Note: the PDK is modified. The flow below ran on ASAP7 with modified .lib files, in which the cells' delays, pin capacitances and power were randomly rescaled. The results are therefore not those of the original ASAP7. The other PDK files (.lef, .gds, wire RC) are unchanged.

===== src/rtl/irq_prio_ctrl_pkg.sv =====
// Shared constants and FSM state encoding for the interrupt priority controller.
package irq_pkg;
    localparam int N_REQ = 8;
    localparam int IDX_W = 3;

    typedef enum logic [1:0] {
        IDLE    = 2'd0,
        OFFER   = 2'd1,
        SERVICE = 2'd2
    } state_t;
endpackage


===== src/rtl/irq_prio_ctrl_enc.sv =====
// 8-input highest-index priority encoder; bit 7 wins. Zero input gives idx=0, any=0.
module prio_enc8
    import irq_pkg::*;
(
    input  logic [N_REQ-1:0] vec,
    output logic [IDX_W-1:0] idx,
    output logic             any
);
    always_comb begin
        idx = '0;
        for (int i = 0; i < N_REQ; i++) begin
            if (vec[i]) idx = IDX_W'(i);
        end
        any = |vec;
    end
endmodule


===== src/rtl/irq_prio_ctrl.sv =====
// Interrupt request controller: sync, pending capture, masking, and a
// valid/ready offer of the highest pending index held until end-of-interrupt.
module irq_prio_ctrl #(
    parameter int N_REQ       = 8,
    parameter bit EDGE_MODE   = 1'b1,
    parameter int SYNC_STAGES = 2
) (
    input  logic                      clk,
    input  logic                      rst,
    input  logic [N_REQ-1:0]          req,
    input  logic [N_REQ-1:0]          mask,
    output logic                      irq_valid,
    output logic [irq_pkg::IDX_W-1:0] irq_idx,
    input  logic                      irq_ready,
    input  logic                      eoi,
    output logic                      busy,
    output logic [N_REQ-1:0]          pending
);
    import irq_pkg::*;

    logic [SYNC_STAGES-1:0][N_REQ-1:0] sync_q;
    logic [N_REQ-1:0]                  req_s;
    logic [N_REQ-1:0]                  req_prev;
    logic [N_REQ-1:0]                  set_v;
    logic [N_REQ-1:0]                  clr_v;
    logic [N_REQ-1:0]                  cand;
    logic [IDX_W-1:0]                  enc_idx;
    logic                              enc_any;
    logic                              accept;

    state_t           state_q, state_d;
    logic [IDX_W-1:0] idx_q, idx_d;

    // Request synchroniser: stage 0 samples the raw pins.
    always_ff @(posedge clk or posedge rst) begin
        if (rst) begin
            sync_q   <= '0;
            req_prev <= '0;
        end else begin
            sync_q   <= {sync_q[SYNC_STAGES-2:0], req};
            req_prev <= req_s;
        end
    end

    assign req_s = sync_q[SYNC_STAGES-1];

    generate
        if (EDGE_MODE) begin : g_edge
            assign set_v = req_s & ~req_prev;
        end else begin : g_level
            assign set_v = req_s;
        end
    endgenerate

    assign accept = (state_q == OFFER) && irq_ready;
    assign clr_v  = accept ? (N_REQ'(1) << idx_q) : '0;

    // Set is applied after clear so a same-cycle new event is never lost.
    always_ff @(posedge clk or posedge rst) begin
        if (rst) pending <= '0;
        else     pending <= (pending & ~clr_v) | set_v;
    end

    assign cand = pending & mask;

    prio_enc8 u_enc (
        .vec (cand),
        .idx (enc_idx),
        .any (enc_any)
    );

    always_ff @(posedge clk or posedge rst) begin
        if (rst) begin
            state_q <= IDLE;
            idx_q   <= '0;
        end else begin
            state_q <= state_d;
            idx_q   <= idx_d;
        end
    end

    // The index is latched on entry to OFFER and held through SERVICE.
    always_comb begin
        state_d = state_q;
        idx_d   = idx_q;
        case (state_q)
            IDLE: begin
                if (enc_any) begin
                    state_d = OFFER;
                    idx_d   = enc_idx;
                end
            end
            OFFER: begin
                if (irq_ready) state_d = SERVICE;
            end
            SERVICE: begin
                if (eoi) state_d = IDLE;
            end
            default: state_d = IDLE;
        endcase
    end

    assign irq_valid = (state_q == OFFER);
    assign busy      = (state_q == SERVICE);
    assign irq_idx   = idx_q;
endmodule


===== config.mk =====
export PLATFORM = asap7
export DESIGN_NAME = irq_prio_ctrl
export DESIGN_NICKNAME = d
export VERILOG_FILES = /design/src/rtl/irq_prio_ctrl_pkg.sv /design/src/rtl/irq_prio_ctrl_enc.sv /design/src/rtl/irq_prio_ctrl.sv
export SDC_FILE = /design/constraint.sdc
export NUM_CORES = 1
export LEC_CHECK = 0
export BC_NLDM_LIB_FILES = /design/modified/asap7sc7p5t_AO_RVT_FF_nldm_211120.lib /design/modified/asap7sc7p5t_INVBUF_RVT_FF_nldm_220122.lib /design/modified/asap7sc7p5t_OA_RVT_FF_nldm_211120.lib /design/modified/asap7sc7p5t_SIMPLE_RVT_FF_nldm_211120.lib /design/modified/asap7sc7p5t_SEQ_RVT_FF_nldm_220123.lib
export BUFFER_PORTS_ARGS = -buffer_cell BUFx2_ASAP7_75t_R
export CAP_MARGIN = 20
export CORE_MARGIN = 3
export CORE_UTILIZATION = 28
export CORNER = BC
export DETAILED_ROUTE_END_ITERATION = 16
export GPL_TIMING_DRIVEN = 0
export PLACE_DENSITY = 0.44
export SKIP_CTS_REPAIR_TIMING = 1
export SYNTH_ARGS = -nofsm -noshare
export SYNTH_HDL_FRONTEND = slang
export SYNTH_SLANG_ARGS = --single-unit

===== constraint.sdc =====
# times in ps, capacitances in fF
create_clock -name clk -period 350 [get_ports clk]
set_input_delay 70 -clock clk [delete_from_list [all_inputs] [get_ports clk]]
set_output_delay 70 -clock clk [all_outputs]
set_load 1 [all_outputs]

===== asap7_excerpts/config.mk =====
# Some lines of asap7/config.mk
# A value set with ?= is a default, which the design's own settings replace.
export DONT_USE_CELLS          = *x1p*_ASAP7* *xp*_ASAP7*
export DONT_USE_CELLS          += SDF* ICG*
export IO_PLACER_H             ?= M4
export IO_PLACER_V             ?= M5
export MIN_ROUTING_LAYER       ?= M2
export MIN_CLK_ROUTING_LAYER   ?= M4
export MAX_ROUTING_LAYER       ?= M7

===== asap7_excerpts/tech.lef =====
# Some lines of asap7/lef/asap7_tech_1x_201209.lef
LAYER M2
  TYPE ROUTING ;
  DIRECTION HORIZONTAL ;
  WIDTH 0.018 ;
  PITCH 0.045 0.036 ;
END M2
LAYER M3
  TYPE ROUTING ;
  DIRECTION VERTICAL ;
  PITCH 0.036 ;
  WIDTH 0.018 ;
END M3
LAYER M4
  TYPE ROUTING ;
  DIRECTION HORIZONTAL ;
  PITCH 0.048 ;
  WIDTH 0.024 ;
END M4
LAYER M5
  TYPE ROUTING ;
  DIRECTION VERTICAL ;
  PITCH 0.048 ;
  WIDTH 0.024 ;
END M5
LAYER M6
  TYPE ROUTING ;
  DIRECTION HORIZONTAL ;
  PITCH 0.064 ;
  WIDTH 0.032 ;
END M6
LAYER M7
  TYPE ROUTING ;
  DIRECTION VERTICAL ;
  PITCH 0.064 ;
  WIDTH 0.032 ;
  TYPE ROUTING ;
  DIRECTION VERTICAL ;
END M7
# Some lines of asap7/lef/asap7sc7p5t_28_R_1x_220121a.lef
SITE asap7sc7p5t
  CLASS CORE ;
  SIZE 0.054 BY 0.270 ;
END asap7sc7p5t

===== asap7_excerpts/setRC.tcl =====
# Some lines of asap7/setRC.tcl
# kohm/um and fF/um, for estimates until the routed wires are extracted.
set_layer_rc -layer M2 -resistance 4.62311E-02 -capacitance 1.84542E-01
set_layer_rc -layer M3 -resistance 3.63251E-02 -capacitance 1.53955E-01
set_layer_rc -layer M4 -resistance 2.03083E-02 -capacitance 1.89434E-01
set_layer_rc -layer M5 -resistance 1.93005E-02 -capacitance 1.71593E-01
set_layer_rc -layer M6 -resistance 1.18619E-02 -capacitance 1.76146E-01
set_layer_rc -layer M7 -resistance 1.25311E-02 -capacitance 1.47030E-01
set_wire_rc -signal -resistance 3.23151E-02 -capacitance 1.73323E-01
set_wire_rc -clock -resistance 5.13971E-02 -capacitance 1.44549E-01

===== asap7_excerpts/modified/cells.lib =====
/* modified .lib: these are not the original PDK's values */
/* Excerpt of the modified library that the flow read. Cells: for some kinds of gate, the type with
   the most total area after synthesis of run 1. Some cells of the worst setup path after layout of
   run 1 are included. Delay tables are given for some arcs of that path, cut to the rows and
   columns near its slews and loads. Further tables are examples, with their first few index points
   only. Units and nominal conditions, the same in each file, are given once. Everything else is
   left out. */
/* /design/modified/asap7sc7p5t_AO_RVT_FF_nldm_211120.lib (modified) */
library (asap7sc7p5t_AO_RVT_FF_nldm_211120) {
  delay_model : table_lookup;
  capacitive_load_unit (1,ff);
  leakage_power_unit : "1pW";
  time_unit : "1ps";
  voltage_unit : "1V";
  nom_voltage : 0.77;
  lu_table_template (delay_template_7x7_x1) {
    variable_1 : input_net_transition;
    variable_2 : total_output_net_capacitance;
  }
  cell (AO22x2_ASAP7_75t_R) {
    area : 0.1458;
    leakage_power () {
      value : 88.7695;
    }
    pin (Y) {
      direction : output;
      function : "(A1 * A2) + (B1 * B2)";
      timing () {
        related_pin : "A1";
        timing_sense : positive_unate;
        timing_type : combinational;
        cell_rise (delay_template_7x7_x1) {
          index_1 ("5, 10");
          index_2 ("1.44, 2.88, 5.76");
          values ( \
            "21.9025, 25.4287, 31.3723", \
            "23.1912, 26.6961, 32.6571" \
          );
        }
      }
    }
    pin (A1) {
      direction : input;
      capacitance : 0.515434;
      rise_capacitance : 0.515434;
      fall_capacitance : 0.515112;
    }
    pin (A2) {
      direction : input;
      capacitance : 0.560199;
      rise_capacitance : 0.553505;
      fall_capacitance : 0.560199;
    }
    pin (B1) {
      direction : input;
      capacitance : 0.548443;
      rise_capacitance : 0.548443;
      fall_capacitance : 0.541653;
    }
    pin (B2) {
      direction : input;
      capacitance : 0.583889;
      rise_capacitance : 0.583889;
      fall_capacitance : 0.583857;
    }
  }
}
/* /design/modified/asap7sc7p5t_INVBUF_RVT_FF_nldm_220122.lib (modified) */
library (asap7sc7p5t_INVBUF_RVT_FF_nldm_211120) {
  lu_table_template (delay_template_7x7_x1) {
    variable_1 : input_net_transition;
    variable_2 : total_output_net_capacitance;
  }
  power_lut_template (power_template_7x7_x1) {
    variable_1 : input_transition_time;
    variable_2 : total_output_net_capacitance;
  }
  cell (BUFx2_ASAP7_75t_R) {
    area : 0.0729;
    pin (Y) {
      direction : output;
      function : "A";
      timing () {
        related_pin : "A";
        timing_sense : positive_unate;
        timing_type : combinational;
        cell_rise (delay_template_7x7_x1) {
          index_1 ("20, 40");
          index_2 ("1.44, 2.88, 5.76");
          values ( \
            "19.3317, 21.9222, 26.5475", \
            "23.524, 26.1979, 30.8385" \
          );
        }
      }
    }
    pin (A) {
      direction : input;
      capacitance : 0.519338;
      rise_capacitance : 0.519338;
      fall_capacitance : 0.519035;
    }
  }
  cell (INVx1_ASAP7_75t_R) {
    area : 0.04374;
    leakage_power () {
      value : 41.4226;
    }
    pin (Y) {
      direction : output;
      function : "!A";
      internal_power () {
        related_pin : "A";
        rise_power (power_template_7x7_x1) {
          index_1 ("5, 10");
          index_2 ("0.72, 1.44, 2.88");
          values ( \
            "0.257588, 0.265292, 0.271613", \
            "0.248013, 0.25265, 0.257342" \
          );
        }
      }
    }
    pin (A) {
      direction : input;
      capacitance : 0.581159;
      rise_capacitance : 0.581126;
      fall_capacitance : 0.581159;
    }
  }
  cell (INVx2_ASAP7_75t_R) {
    area : 0.05832;
    pin (Y) {
      direction : output;
      function : "!A";
      timing () {
        related_pin : "A";
        timing_sense : negative_unate;
        timing_type : combinational;
        cell_rise (delay_template_7x7_x1) {
          index_1 ("40, 80, 160");
          index_2 ("1.44, 2.88");
          values ( \
            "11.7465, 15.9977", \
            "15.7745, 21.5757", \
            "21.7682, 29.3175" \
          );
        }
      }
    }
    pin (A) {
      direction : input;
      capacitance : 1.12238;
      rise_capacitance : 1.12157;
      fall_capacitance : 1.12238;
    }
  }
}
/* /design/modified/asap7sc7p5t_OA_RVT_FF_nldm_211120.lib (modified) */
library (asap7sc7p5t_OA_RVT_FF_nldm_211120) {
  lu_table_template (delay_template_7x7_x1) {
    variable_1 : input_net_transition;
    variable_2 : total_output_net_capacitance;
  }
  power_lut_template (power_template_7x7_x1) {
    variable_1 : input_transition_time;
    variable_2 : total_output_net_capacitance;
  }
  cell (OAI22x1_ASAP7_75t_R) {
    area : 0.1458;
    leakage_power () {
      value : 103.267;
    }
    pin (Y) {
      direction : output;
      function : "(!A1 * !A2) + (!B1 * !B2)";
      timing () {
        related_pin : "A1";
        timing_sense : negative_unate;
        timing_type : combinational;
        cell_rise (delay_template_7x7_x1) {
          index_1 ("5, 10");
          index_2 ("0.72, 1.44");
          values ( \
            "6.45078, 8.17446", \
            "7.40341, 9.12204" \
          );
        }
      }
      internal_power () {
        related_pin : "B2";
        when : "(!A1 * A2 * !B1)";
        rise_power (power_template_7x7_x1) {
          index_1 ("5, 10, 20");
          index_2 ("0.72, 1.44");
          values ( \
            "0.524256, 0.525647", \
            "0.515272, 0.515702", \
            "0.513651, 0.514693" \
          );
        }
      }
    }
    pin (A1) {
      direction : input;
      capacitance : 1.29345;
      rise_capacitance : 1.27579;
      fall_capacitance : 1.29345;
    }
    pin (A2) {
      direction : input;
      capacitance : 1.44201;
      rise_capacitance : 1.44201;
      fall_capacitance : 1.44097;
    }
    pin (B1) {
      direction : input;
      capacitance : 1.19274;
      rise_capacitance : 1.19125;
      fall_capacitance : 1.19274;
    }
    pin (B2) {
      direction : input;
      capacitance : 1.3492;
      rise_capacitance : 1.3492;
      fall_capacitance : 1.33143;
    }
  }
}
/* /design/modified/asap7sc7p5t_SIMPLE_RVT_FF_nldm_211120.lib (modified) */
library (asap7sc7p5t_SIMPLE_RVT_FF_nldm_250407) {
  lu_table_template (delay_template_7x7) {
    variable_1 : input_net_transition;
    variable_2 : total_output_net_capacitance;
  }
  cell (AND3x1_ASAP7_75t_R) {
    area : 0.08748;
    cell_leakage_power : 78.0236;
    leakage_power () {
      value : 78.0236;
    }
    pin (Y) {
      direction : output;
      function : "(A * B * C)";
      timing () {
        related_pin : "A";
        timing_sense : positive_unate;
        timing_type : combinational;
        cell_rise (delay_template_7x7) {
          index_1 ("5, 10");
          index_2 ("0.72, 1.44, 2.88");
          values ( \
            "13.6292, 15.8443, 19.6268", \
            "14.7158, 16.9186, 20.6951" \
          );
        }
      }
    }
    pin (A) {
      direction : input;
      capacitance : 0.594523;
      rise_capacitance : 0.593704;
      fall_capacitance : 0.594523;
    }
    pin (B) {
      direction : input;
      capacitance : 0.557327;
      rise_capacitance : 0.557327;
      fall_capacitance : 0.547161;
    }
    pin (C) {
      direction : input;
      capacitance : 0.587329;
      rise_capacitance : 0.587329;
      fall_capacitance : 0.576465;
    }
  }
  cell (NAND2x1_ASAP7_75t_R) {
    area : 0.08748;
    cell_leakage_power : 59.8787;
    leakage_power () {
      value : 59.8787;
    }
    pin (Y) {
      direction : output;
      function : "(!A) + (!B)";
      timing () {
        related_pin : "A";
        timing_sense : negative_unate;
        timing_type : combinational;
        cell_rise (delay_template_7x7) {
          index_1 ("5, 10, 20");
          index_2 ("0.72, 1.44");
          values ( \
            "10.0814, 12.6844", \
            "12.2122, 14.8307", \
            "15.9826, 19.0982" \
          );
        }
      }
    }
    pin (A) {
      direction : input;
      capacitance : 1.20846;
      rise_capacitance : 1.20846;
      fall_capacitance : 1.17075;
    }
    pin (B) {
      direction : input;
      capacitance : 1.21022;
      rise_capacitance : 1.20841;
      fall_capacitance : 1.21022;
    }
  }
  cell (NOR2x1_ASAP7_75t_R) {
    area : 0.08748;
    cell_leakage_power : 63.3046;
    leakage_power () {
      value : 63.3046;
    }
    pin (Y) {
      direction : output;
      function : "(!A * !B)";
      timing () {
        related_pin : "A";
        timing_sense : negative_unate;
        timing_type : combinational;
        cell_rise (delay_template_7x7) {
          index_1 ("5, 10, 20");
          index_2 ("0.72, 1.44");
          values ( \
            "9.67885, 12.3736", \
            "11.4174, 14.1981", \
            "13.6572, 16.9726" \
          );
        }
      }
    }
    pin (A) {
      direction : input;
      capacitance : 1.11123;
      rise_capacitance : 1.07381;
      fall_capacitance : 1.11123;
    }
    pin (B) {
      direction : input;
      capacitance : 1.12627;
      rise_capacitance : 1.12627;
      fall_capacitance : 1.12427;
    }
  }
  cell (OR4x1_ASAP7_75t_R) {
    area : 0.10206;
    cell_leakage_power : 49.1689;
    leakage_power () {
      value : 49.1689;
    }
    pin (Y) {
      direction : output;
      function : "(A) + (B) + (C) + (D)";
      timing () {
        related_pin : "A";
        timing_sense : positive_unate;
        timing_type : combinational;
        cell_rise (delay_template_7x7) {
          index_1 ("5, 10");
          index_2 ("0.72, 1.44");
          values ( \
            "7.8539, 9.47552", \
            "8.97608, 10.5997" \
          );
        }
      }
    }
    pin (A) {
      direction : input;
      capacitance : 0.808024;
      rise_capacitance : 0.808024;
      fall_capacitance : 0.806117;
    }
    pin (B) {
      direction : input;
      capacitance : 0.754783;
      rise_capacitance : 0.740637;
      fall_capacitance : 0.754783;
    }
    pin (C) {
      direction : input;
      capacitance : 0.753171;
      rise_capacitance : 0.737589;
      fall_capacitance : 0.753171;
    }
    pin (D) {
      direction : input;
      capacitance : 0.775445;
      rise_capacitance : 0.758504;
      fall_capacitance : 0.775445;
    }
  }
  cell (TIEHIx1_ASAP7_75t_R) {
    area : 0.04374;
    cell_leakage_power : 0.622689;
    leakage_power () {
      value : 0.622689;
    }
    pin (H) {
      direction : output;
      function : "1";
    }
  }
}
/* /design/modified/asap7sc7p5t_SEQ_RVT_FF_nldm_220123.lib (modified) */
library (asap7sc7p5t_SEQ_RVT_FF_nldm_220123) {
  lu_table_template (delay_template_7x7) {
    variable_1 : input_net_transition;
    variable_2 : total_output_net_capacitance;
  }
  power_lut_template (passive_power_template_7x1) {
    variable_1 : input_transition_time;
  }
  cell (DFFASRHQNx1_ASAP7_75t_R) {
    area : 0.37908;
    leakage_power () {
      value : 162.07;
    }
    pin (QN) {
      direction : output;
      function : "IQN";
      timing () {
        related_pin : "CLK";
        timing_sense : non_unate;
        timing_type : rising_edge;
        cell_fall (delay_template_7x7) {
          index_1 ("20, 40");
          index_2 ("1.44, 2.88, 5.76, 11.52");
          values ( \
            "63.5789, 72.5607, 86.2366, 108.293", \
            "69.4674, 78.4361, 92.1231, 114.193" \
          );
        }
      }
    }
    pin (CLK) {
      direction : input;
      capacitance : 0.417616;
      rise_capacitance : 0.417616;
      fall_capacitance : 0.417455;
      internal_power () {
        when : "(!D * !RESETN * !SETN * !QN)";
        rise_power (passive_power_template_7x1) {
          index_1 ("5, 10, 20");
          values ( \
            "0.324465, 0.31977, 0.315223" \
          );
        }
      }
    }
    pin (D) {
      direction : input;
      capacitance : 0.517446;
      rise_capacitance : 0.517446;
      fall_capacitance : 0.515024;
    }
    pin (RESETN) {
      direction : input;
      capacitance : 0.666414;
      rise_capacitance : 0.666414;
      fall_capacitance : 0.664251;
    }
    pin (SETN) {
      direction : input;
      capacitance : 0.966502;
      rise_capacitance : 0.964551;
      fall_capacitance : 0.966502;
    }
    ff (IQN,IQNN) {
      clear : "!SETN";
      clocked_on : "CLK";
      next_state : "!D";
      preset : "!RESETN";
    }
  }
}

The following results are with the modified .lib, not the original.
# [Word-level counts from Yosys, hierarchy flattened]
# Index checks and enable logic that the tools add are counted.
[totals] regBits=37
[op_classes] eq_ne=5 shifts=1 muxes=12 n_bitwise=6 n_reduce_logical=5
[op_table] operator="AND 8 bit" n=3
[op_table] operator="inverter 8 bit" n=2
[op_table] operator="2-to-1 mux 3 bit" n=4
[op_table] operator="2-to-1 mux 2 bit" n=5
[op_table] operator="2-to-1 mux 8 bit" n=1
[op_table] operator="bitwise OR 8 bit" n=1
[op_table] operator="OR reduction 8 bit" n=1
[op_table] operator="left shift 1 x 3 -> 8 bit (first input constant)" n=1
[op_table] operator="one-hot mux 2 bit (3 select lines)" n=1
[op_table] operator="!= test 2 bit (second input constant)" n=2
[op_table] operator="AND reduction 3 bit" n=1
[op_table] operator="equality test 2 x 1 -> 1 bit (second input constant)" n=1
[op_table] operator="equality test 2 bit (second input constant)" n=1
[op_table] operator="zero test 2 bit" n=1
[op_table] operator="!= test 2 x 1 -> 1 bit (second input constant)" n=1
[op_table] operator="AND reduction 2 bit" n=1
[op_table] operator="logical AND 1 bit" n=1
[op_table] operator="2-to-1 mux 1 bit" n=1

# [Depth between registers and ports, before layout]
# Gate-level depths: netlist of run 1.
[logic_depth] depth_word=8 mapped_depth=5 ltp_nobuf=5

# [By module]
# From an unflattened synthesis of run 1, not the netlist that was laid out.
[hier_totals] hier_cells=127 area_unflattened_um2=21.520
[modules_own_cells] module="irq_prio_ctrl" n_inst=1 cells_per_inst=117 area_each_um2=20.602
[modules_own_cells] module="prio_enc8" n_inst=1 cells_per_inst=10 area_each_um2=0.919

# [Worst setup path after synthesis of run 1]
# Ideal clock, no wire load.
[synth_path] path_kind="register to register" from="register pending[4]" to="register idx_q[0] (netlist: irq_idx[0])" setup_time_ps=20.7 t_arrival_ps=165.2 required_ps=329.3 slack_ps=164.1 path_stages_with_launch=6 path_buffers=0 synth_period_minus_slack_ps=185.9 path_cell_list="DFFASRHQNx1 INVx5 AO22x2 OR4x1 NAND2x1 OA21x2"
[synth_via] elab_chain_len=5
[synth_lines] item="start: declaration" line_no="irq_prio_ctrl.sv:17" source="output logic [N_REQ-1:0] pending"
[synth_lines] item="start signal: assignment" line_no="irq_prio_ctrl.sv:61" source="else pending <= (pending & ~clr_v) | set_v;"
[synth_lines] item="AND 8 bit *" line_no="irq_prio_ctrl.sv:64" source="assign cand = pending & mask;"
[synth_lines] item="2-to-1 mux 3 bit (4 in series)" line_no="irq_prio_ctrl_enc.sv:12" source="if (vec[i]) idx = IDX_W'(i);"
[synth_lines] item="end signal: assignment" line_no="irq_prio_ctrl.sv:78" source="idx_q <= idx_d;"
[synth_lines] item="end: declaration" line_no="irq_prio_ctrl.sv:32" source="logic [IDX_W-1:0] idx_q, idx_d;"
# Every way passes the cells marked *; elsewhere a longest branch is shown, timed or not.
# A chain may end at the register's enable or synchronous reset.

# [Final worst setup path of run 1]
[layout_path] from="register idx_q[0] (netlist: irq_idx[0])" to="output port irq_idx[0] in the netlist's numbering"
[layout_lines] item="end: declaration" line_no="irq_prio_ctrl.sv:13" source="output logic [irq_pkg::IDX_W-1:0] irq_idx,"
# No word-level cell between the ends.

# [Cells and area after synthesis of run 1, for the excerpt's cell types]
[synth_cell_usage] cell="DFFASRHQNx1" n=37 total_area_um2=14.026
[synth_cell_usage] cell="INVx1" n=29 total_area_um2=1.268
[synth_cell_usage] cell="OAI22x1" n=6 total_area_um2=0.875
[synth_cell_usage] cell="AO22x2" n=5 total_area_um2=0.729
[synth_cell_usage] cell="AND3x1" n=7 total_area_um2=0.612
[synth_cell_usage] cell="INVx2" n=5 total_area_um2=0.292
[synth_cell_usage] cell="NAND2x1" n=3 total_area_um2=0.262
[synth_cell_usage] cell="NOR2x1" n=2 total_area_um2=0.175
[synth_cell_usage] cell="OR4x1" n=1 total_area_um2=0.102
[synth_cell_usage] cell="TIEHIx1" n=1 total_area_um2=0.044
[synth_cell_usage] cell="other types (10)" n=27 total_area_um2=2.624
[synth_cell_usage] cell="total" n=123 total_area_um2=21.010

# [Slew, load and delay along the final worst setup path of run 1]
# With extracted wires. A load is pins plus wire; the timer also models wire resistance, so a delay can differ from the table's value at that load.
[layout_launch] path_kind="register to output" launch_clk_at_ps=40.7
[layout_path_arcs] cell="DFFASRHQNx1" arc="CLK->QN" edges="rise->fall" input_wire_delay_ps=0.0 input_slew_ps=24.8 load_fF=5.59 arc_delay_ps=86.3
[layout_path_arcs] cell="INVx2" arc="A->Y" edges="fall->rise" input_wire_delay_ps=1.2 input_slew_ps=58.4 load_fF=2.77 arc_delay_ps=18.1
[layout_path_arcs] cell="BUFx2" arc="A->Y" edges="rise->rise" input_wire_delay_ps=0.2 input_slew_ps=22.3 load_fF=1.49 arc_delay_ps=19.8
[layout_path_end] t_arrival_ps=166.6 required_ps=280.0 slack_ps=113.4

The following results are with the modified .lib, not the original.
==> summary.txt, run 1 <==
Global route
  – Gr usage total: between 2 and 3%
  – Vias in the first global route: approximately 1300
  – First-pass GRT wire length: 666 um
  – M3 usage: a little under 5%
  – Largest net degree at the start of global routing: 38
  – Grt M2 use: 4.209%
  – Grt total ovfl: 0
  – Routing usage on M4: 1.678%
  – Busiest grt layer: M3

Timing
  – Final Hold Viols: 0
  – Worst slew pin tran: just over 200 ps
  – Relative slew slack: about 35%
  – # setup viols final: 0
  – Fmax: around 4200 MHz
  – RSZ-0062 raised after global routing: false
  – Final TNS setup: 0 ps
  – Setup Skew: 3.245 ps
  – Max-slew violations: 0
  – Final period util: 67.59%
  – Final worst path period need: 236.6 ps

Worst setup path
  – Crit path launch: irq_idx[0]$_DFFE_PP0P_
  – Crit path max fanout: 6
  – Startpoint types: register
  – Worst EP required: 280 ps
  – Crit path arrival time: 167 ps
  – CP Capture Type: output pin
  – Crit Path Class: reg2out
  – Worst r2r src: pending[4]$_DFF_PP0_

Yosys
  – Synth Register Bits: 37
  – Register area share after synthesis: 66.76%
  – Ys Warns: 1
  – Avg Cell Area, Syn: 0.1708 um^2
  – Post-synth top cells: 37 x DFFASRHQNx1, 29 x INVx1, 7 x AND3x1, 7 x AO21x1, 6 x OAI22x1
  – Synth async-reset ratio: 100.0%
  – Yosys cell types: 20
  – Post-synth top area cell: DFFASRHQNx1
  – Most common cell in the netlist: DFFASRHQNx1
  – Commonest register cell after synthesis: DFFASRHQNx1
  – Top cells by area, synth: DFFASRHQNx1 67%, INVx1 6.0%, OAI22x1 4.2%, AO22x2 3.5%, AND3x1 2.9%
  – Synth Cell Area: 21.01 um^2
  – Area share of the largest cell type after synthesis: between 60% and 70%
  – Post-Synthesis Cells: 123

CTS
  – Depth of the CTS H-tree: 2
  – Worst-Skew Late Latency: 41 ps
  – CTS sink cnt: 37
  – Total CTS buffers: 5
  – Reg clk slew, reported paths: around 26 ps
  – Clock root buffer: BUFx2
  – CTS Buffer Depth: 2
  – CTS tree: built

Route
  – WL M2: 127 um
  – Via-to-Cell Ratio: 4.908
  – TritonRoute pass-1 iters: 3
  – Residual DRC: 0
  – Initial drt markers: 49
  – DR WL M3: 203 um
  – WL final: 415 um
  – M4 wire len: 38 um
  – Total number of vias: 1281
  – Post-DR wirelength/cell: 1.590 um
  – Detail Route Antenna Nets: 0

Floorplan
  – Vert. Die Dim: 14.66 um
  – Core area: 71.86 um^2
  – Std-Cell Rows: 31
  – Initial Util: 29.24%
  – # IOs: 33
  – DIE AREA: between 200 and 250 um^2
  – Die Wd: 14.66 um

Finish
  – Non-filler instance count after layout: approximately 260
  – Number of fill cells: around 380
  – Sequential Area: 14.03 um^2
  – Fraction of layout cells with a size suffix above 1: 32.16%
  – Multi-input gate area: 4.957 um^2
  – Area Growth Syn to Fin: 30.53%
  – Antenna fix cells: 0
  – Final nets: 218

Pwr
  – Leakage power: 11.46 nW
  – P per Cell Area: 16490 mW/mm^2
  – Max VDD drop: 3.351 mV

Min path
  – Hold Path Origin: req[7]
  – Hold Crit Class: in2reg

Flow run
  – Max-cap violations: 0

Placement
  – GPL Wtd Cong: 0.5123
  – Post-Place Cells: 253
  – Hpwl dp: ~340 um
  – Port Buf Inserts: 32

Run status
  – Outcome: complete, no violations
-- metal layers --
metal  vias to the layer above  part of all wire (%)
M1                         495                     -
M2                         698                    31
M3                          61                    49
M4                          27                   9.2
M5                           0                    11
M6                           0                     0
M7                           -                     0
-- report_power, final --
group,switching [mW],leakage (nW),internal [mW]
Sequential,0.0257,3.82,0.165
Combinational,0.0660,7.13,0.0914
Clock,0.0473,0.500,0.0563
Total,0.139,11.5,0.313
-- placed cells by master (no fill, tap or decap), drive strengths merged --
master     count
OR4            1
INV           41
BUF           38
AO32           2
OA21           5
DFFASRHQN     37
AND3           7
TIEHI         37
NOR2           2
AND2           4
OAI21          1
AOI21          2
AO21           7
OAI22          6
NAND2          3
AO22           5
AOI22          1
-- worst max-delay path, stage by stage (launching register included) --
cell and delay [ps]:
DFFASRHQNx1 86, INVx2 18, BUFx2 20
-- path summary, 6_finish.rpt --
path	end	cells past startpoint	slack, ps
worst max-delay path	irq_idx[0]	2	113
max in group asynchronous	state_q[1]$_DFFE_PP0P_	2	251
worst max register to register	irq_idx[1]$_DFFE_PP0P_	5	151
worst min-delay path	sync_q[7]$_DFF_PP0_	1	19
min in group asynchronous	sync_q[3]$_DFF_PP0_	2	65
worst min register to register	req_s[6]$_DFF_PP0_	1	42
-- state kept, by name, summed over array words and instances, names as in the netlist --
name and flops:
state_q 2, req_s 8, irq_idx 3, sync_q 8
pending 8, req_prev 8
-- per-stage QoR --
stage	util [%]	total power, mW	cell area [um^2]	worst slack, ps	hold slack (ps)
6_report	38.16	0.4521	27.43	113.4	19.03
5_1_grt	38.16	0.4730	27.43	102.8	13.39
4_1_cts	38.16	0.4596	27.43	109.6	16.62
3_5_place_dp	37.19	0.3562	26.73	154.5	42.00
3_3_place_gp	37.19	0.3548	26.73	156.4	41.90
2_1_floorplan	-	0.3028	22.58	164.1	41.69
-- layout make-up --
type | instances | area share (%)
tie cells | 37 | 5.901
flip-flops and latches | 37 | 51.14
repair buffers | 32 | 8.506
clock inverters | 2 | 0.5848
inverters | 39 | 7.230
clock buffers | 6 | 1.967
multi-input cells | 46 | 18.08
well taps | 62 | 6.592
-- cells by family after synthesis --
family	share of synthesized area (%)
DFF	66.76
buffers and inverters	9.438
other	0.2082
AOI/OAI and AO/OA	16.45
and+or+nand+nor	7.148
Power figures use the tool's default switching activity.
==> inputs of run 2 (changes only) <==
Clock period 350 ps to 230 ps, I/O delays scaled along.
The following results are with the modified .lib, not the original.
==> run 2 against run 1 <==
Effect of this change: sequential cell count stayed put; register-to-register slack worse by 120 ps; sequential share of layout area shrank 1.1 points; global-route usage unchanged; combinational power rose by 55%; clock power grew 52%; non-clock buffer count rose by 8; cell area is 2.1% higher; die area unchanged; worst hold slack got worse by 11 ps; largest cell class unchanged.
==> summary.txt, run 2 (synthesis results as in run 1) <==
Worst setup path
  – Critical path depth: 2 (unchanged)
  – Critical Path Slowest Stage Cell: DFFASRHQNx1
  – Worst r2r dst: irq_idx[1]$_DFFE_PP0P_
  – Delay-heaviest family, CP: flip-flops
  – Crit-path max cell delay: 86 ps (about the same)
  – Crit path max fanout: 6 (unchanged)
  – Cell Chain, Critical Path: INVx2 > BUFx2
  – CP Capture Type: output pin
  – Startpoint types: register
  – Setup slack, reg-to-reg: 31 ps (-120 ps)
  – FF-to-FF path depth: 5 (unchanged)
  – Crit Path Class: reg2out
  – Worst r2r src: pending[4]$_DFF_PP0_
  – Buf/Inv on CP: 2 (unchanged)
  – Worst EP required: 184 ps (-96 ps)
  – Crit path arrival time: 167 ps (about the same)

Route
  – Initial drt markers: 54 (+10%)
  – TritonRoute pass-1 iters: 3 (unchanged)
  – DR WL M3: 204 um (+0.49%)
  – M4 wire len: 38 um (unchanged)
  – Residual DRC: 0 (unchanged)
  – Via-to-Cell Ratio: 4.881 (-0.55%)
  – Post-DR wirelength/cell: 1.550 um (-2.5%)
  – Detail Route Antenna Nets: 0 (unchanged)
  – WL M2: 127 um (unchanged)
  – WL final: 417 um (+0.48%)
  – Total number of vias: 1313 (+2.5%)

CTS
  – Clock root buffer: BUFx2
  – Depth of the CTS H-tree: 2 (unchanged)
  – Total CTS buffers: 5 (unchanged)
  – CTS tree: built
  – CTS Buffer Depth: 2 (unchanged)
  – CTS sink cnt: 37 (unchanged)
  – Reg clk slew, reported paths: 26 ps (about the same)
  – Worst-Skew Late Latency: 42 ps (about the same)

Timing
  – Final Hold Slack: 8.455 ps (-10.57 ps)
  – Fmax: 4704 MHz
  – Final Hold Viols: 0 (unchanged)
  – Worst slew pin tran: 206.4 ps (-0.02026 ps)
  – Final worst path period need: 212.6 ps
  – # setup viols final: 0 (unchanged)
  – Setup Skew: 3.302 ps (+0.05710 ps)
  – Final period util: 92.42%
  – RSZ-0062 raised after global routing: false
  – Post-route setup slack: 17.44 ps (-95.99 ps)
  – Final TNS setup: 0 ps (unchanged)
  – Relative slew slack: 35.50% (about the same)
  – Max-slew violations: 0 (unchanged)

Finish
  – Multi-input gate area: 4.957 um^2 (unchanged)
  – Final nets: 226 (+3.7%)
  – Commonest non-fill, non-tap cell in the layout: BUFx2
  – Area Growth Syn to Fin: 33.31%
  – Fraction of layout cells with a size suffix above 1: 34.78% (+2.6 points)
  – Antenna fix cells: 0 (unchanged)
  – Number of fill cells: 388 (+1.0%)
  – Sequential Area: 14.03 um^2 (unchanged)
  – Commonest non-fill, non-tap cells in the layout: 45 x BUFx2, 37 x DFFASRHQNx1, 37 x TIEHIx1, 29 x INVx1
  – Final Core Density: 38.97% (+0.81 points)
  – Non-filler instance count after layout: 269 (+3.1%)

Placement
  – GPL Wtd Cong: 0.5123 (unchanged)
  – Hpwl dp: 341.5 um (unchanged)
  – Setup WS pre-CTS: 37.04 ps (-117.5 ps)
  – Post-Place Cells: 253 (unchanged)
  – Port Buf Inserts: 32 (unchanged)

Global route
  – Grt total ovfl: 0 (unchanged)
  – Gr usage total: 2.537% (unchanged)
  – Vias in the first global route: 1304 (unchanged)
  – Largest net degree at the start of global routing: 38 (unchanged)
  – First-pass GRT wire length: 666 um (unchanged)

Floorplan
  – Initial Util: 29.24% (unchanged)
  – Vert. Die Dim: 14.66 um (unchanged)
  – DIE AREA: 215.0 um^2 (unchanged)
  – Std-Cell Rows: 31 (unchanged)
  – # IOs: 33 (unchanged)
  – Core area: 71.86 um^2 (unchanged)
  – Die Wd: 14.66 um (unchanged)

Flow run
  – Max-cap violations: 0 (unchanged)

Pwr
  – Max VDD drop: 5.102 mV (+52%)
  – Leakage power: 11.79 nW (+2.9%)
  – P per Cell Area: 24710 mW/mm^2 (+50%)

Min path
  – Hold Crit Class: in2reg
  – Worst hold path stage count: 2 (+1)
  – Worst Hold End: sync_q[4]$_DFF_PP0_
  – Hold Path Origin: req[4]

Run status
  – Outcome: complete, no violations
## run 2: changes by cell type in the layout (fill, tap and decap cells not counted), sizes merged
cell / previous run / this run
BUF: 38 / 46
## run 2: worst register-to-register path, delay by kind of cell (launching register included)
kind	cells	stage delay (ps)
DFF	1	83
buffers and inverters	1	10
and+or+nand+nor	2	45
AOI/OAI and AO/OA	2	45
## run 2: area by class of cell
| cell class | instances | share of cell area (%) |
|---|---|---|
| tie | 37 | 5.778 |
| inverter | 39 | 7.080 |
| tap | 62 | 6.455 |
| clock buffer | 6 | 1.926 |
| multi-input combinational | 46 | 17.70 |
| timing repair buffer | 40 | 10.41 |
| clock inverter | 2 | 0.5726 |
| sequential | 37 | 50.08 |
## run 2: layer usage
layer	track usage, %	up-vias	part of all wire (%)
M1	-	511	-
M6	0	0	0
M4	1.678	27	9.1
M3	4.871	61	49
M2	4.209	714	30
M7	0	-	0
M5	1.799	0	11
## run 2: where the power goes
part	leakage [nW]	switching, mW	internal [mW]
Combinational	7.47	0.101	0.143
Clock	0.500	0.0721	0.0856
Sequential	3.82	0.0391	0.252
Total	11.8	0.212	0.480
## run 2: per-stage QoR
stage          area, um^2  total power [mW]
2_1_floorplan       22.58            0.4608
3_3_place_gp        26.73            0.5399
3_5_place_dp        26.73            0.5420
4_1_cts             27.43            0.6993
5_1_grt             28.01            0.7241
6_report            28.01            0.6921
## run 2: worst max path at each step
stage | start | end | slack [ps]
detailed placement | pending[4]$_DFF_PP0_ | irq_idx[1]$_DFFE_PP0P_ | 37
global placement | pending[4]$_DFF_PP0_ | irq_idx[1]$_DFFE_PP0P_ | 39
floorplan | pending[4]$_DFF_PP0_ | irq_idx[0]$_DFFE_PP0P_ | 44
finish | irq_idx[0]$_DFFE_PP0P_ | irq_idx[0] | 17
CTS | irq_idx[0]$_DFFE_PP0P_ | irq_idx[0] | 14
global route | irq_idx[0]$_DFFE_PP0P_ | irq_idx[0] | 7
==> inputs of run 3 (changes only) <==
Settings changed: PLACE_DENSITY 0.44 to 0.51.
The following results are with the modified .lib, not the original.
==> run 3 against run 2 <==
Effect of this change: clock power barely moved; die area did not move; worst hold slack improved by 0.89 ps; first-iteration DRC count rose by 1.9%; global-route usage fell by 0.12 points; non-clock buffer count did not move; critical endpoint unchanged; critical path type unchanged; register-to-register slack improved by 2 ps; largest power group unchanged; worst setup slack got worse by 2.6 ps.
==> summary.txt, run 3 (synthesis results as in run 1) <==
Run status
  – Outcome: complete, no violations

Worst setup path
  – CP Capture Point: irq_idx[0]
  – Cell Chain, Critical Path: INVx2 > BUFx2
  – Crit-path max cell delay: 87 ps (about the same)
  – Crit path max fanout: 6 (unchanged)
  – Critical Path Slowest Stage Cell: DFFASRHQNx1
  – Critical path depth: 2 (unchanged)
  – Crit path launch: irq_idx[0]$_DFFE_PP0P_
  – Worst r2r src: pending[4]$_DFF_PP0_
  – Startpoint types: register
  – Setup slack, reg-to-reg: 33 ps (+2 ps)
  – Worst EP required: 184 ps (about the same)
  – FF-to-FF path depth: 5 (unchanged)
  – Crit path arrival time: 169 ps (+3 ps)
  – Buf/Inv on CP: 2 (unchanged)
  – Crit Path Class: reg2out
  – Delay-heaviest family, CP: flip-flops
  – Worst r2r dst: irq_idx[1]$_DFFE_PP0P_
  – CP Capture Type: output pin

Route
  – Residual DRC: 0 (unchanged)
  – Via-to-Cell Ratio: 5.026 (+3.0%)
  – Total number of vias: 1352 (+3.0%)
  – WL final: 410 um (-1.7%)
  – Initial drt markers: 55 (+1.9%)
  – Detail Route Antenna Nets: 0 (unchanged)
  – Post-DR wirelength/cell: 1.524 um (-1.7%)
  – TritonRoute pass-1 iters: 3 (unchanged)

Pwr
  – Max VDD drop: 4.729 mV (-7.3%)
  – Power consumption: 0.6937 mW (+0.23%)
  – P per Cell Area: 24780 mW/mm^2 (+0.28%)
  – Leakage power: 11.75 nW (-0.35%)

Floorplan
  – # IOs: 33 (unchanged)
  – Std-Cell Rows: 31 (unchanged)
  – Vert. Die Dim: 14.66 um (unchanged)
  – Die Wd: 14.66 um (unchanged)
  – Core area: 71.86 um^2 (unchanged)
  – Initial Util: 29.24% (unchanged)
  – DIE AREA: 215.0 um^2 (unchanged)

Finish
  – Antenna fix cells: 0 (unchanged)
  – Number of fill cells: 411 (+5.9%)
  – Commonest non-fill, non-tap cell in the layout: BUFx2
  – Final nets: 226 (unchanged)
  – Commonest non-fill, non-tap cells in the layout: 46 x BUFx2, 37 x DFFASRHQNx1, 37 x TIEHIx1, 29 x INVx1
  – Area Growth Syn to Fin: 33.24% (about the same)
  – Final Core Density: 38.95% (about the same)
  – Fraction of layout cells with a size suffix above 1: 34.78% (unchanged)

Timing
  – Final worst path period need: 215.2 ps (+2.628 ps)
  – RSZ-0062 raised after global routing: false
  – Post-route setup slack: 14.81 ps (-2.628 ps)
  – # setup viols final: 0 (unchanged)
  – Fmax: 4647 MHz (-1.2%)
  – Final TNS setup: 0 ps (unchanged)
  – Setup Skew: 2.708 ps (-0.5942 ps)
  – Final period util: 93.56% (+1.1 points)
  – Max-slew violations: 0 (unchanged)
  – Final Hold Viols: 0 (unchanged)
  – Worst slew pin tran: 205.5 ps (-0.9446 ps)
  – Relative slew slack: 35.79% (+0.30 points)

Placement
  – GPL Wtd Cong: 0.5250 (+2.5%)
  – Setup WS pre-CTS: 38.23 ps (+1.184 ps)
  – Hpwl dp: 325 um (-4.8%)
  – Port Buf Inserts: 32 (unchanged)

Global route
  – Busiest grt layer: M3
  – Grt total ovfl: 0 (unchanged)
  – Vias in the first global route: 1284 (-1.5%)
  – M3 usage: 4.353% (-0.52 points)
  – Gr usage total: 2.415% (-0.12 points)
  – Largest net degree at the start of global routing: 38 (unchanged)
  – Routing usage on M4: 1.531% (-0.15 points)
  – First-pass GRT wire length: 638 um (-4.2%)
  – Grt M2 use: 4.335% (+0.13 points)

Min path
  – Hold Crit Class: in2reg
  – Hold Path Origin: req[6]

CTS
  – CTS sink cnt: 37 (unchanged)
  – Clock root buffer: BUFx2
  – CTS Buffer Depth: 2 (unchanged)
  – Total CTS buffers: 5 (unchanged)
  – Worst-Skew Late Latency: 41 ps (about the same)
  – CTS tree: built
  – Depth of the CTS H-tree: 2 (unchanged)
  – Reg clk slew, reported paths: 24 ps (-2 ps)

Flow run
  – Max-cap violations: 0 (unchanged)
==> run 3: cell count changes in the layout (fill, tap and decap cells not counted) <==
cell,before,now
BUFx2,45,46
INVx4,3,2
==> run 3: per-layer routing <==
metal  wire length (um)  share of wire, %  vias to the layer above
M3                  187                46                       54
M6                    0                 0                        0
M2                  146                36                      757
M5                   38               9.3                        0
M7                    0                 0                        -
M4                   38               9.3                       30
M1                    -                 -                      511
==> run 3: final cells by class <==
class	instances	area (um^2)	share of cell area, %
clock buffer	7	0.6124	2.188
clock inverter	1	0.07290	0.2604
inverter	39	1.983	7.083
multi-input combinational	46	4.957	17.71
sequential	37	14.03	50.10
tap	62	1.808	6.458
tie	37	1.618	5.781
timing repair buffer	40	2.916	10.42
==> run 3: worst min path at each step <==
| stage | cells after the start | to |
|---|---|---|
| floorplan | 0 | sync_q[0]$_DFF_PP0_ |
| global placement | 1 | req_s[3]$_DFF_PP0_ |
| detailed placement | 1 | req_s[7]$_DFF_PP0_ |
| CTS | 1 | sync_q[1]$_DFF_PP0_ |
| global route | 2 | sync_q[5]$_DFF_PP0_ |
| finish | 2 | sync_q[6]$_DFF_PP0_ |
==> run 3: report_power, final <==
part	internal (mW)	switching (mW)
Sequential	0.252	0.0392
Combinational	0.143	0.102
Clock	0.0896	0.0691
==> run 3: through the flow <==
| step | std cells | hold WS [ps] | cell area, um^2 |
|---|---|---|---|
| finish | 269 | 9.345 | 27.99 |
| global route | 269 | 3.979 | 27.99 |
| CTS | 261 | -6.261 | 27.41 |
| detailed placement | 253 | 42.28 | 26.73 |
| global placement | 253 | 41.76 | 26.73 |
| floorplan | 159 | 31.84 | 22.58 |
==> run 3: worst reg2reg max path, stage by stage, from the launching register on <==
cell         delay, ps
DFFASRHQNx1         83
INVx5                9
AO22x2              28
OR4x1               28
NAND2x1             17
OA21x2              16
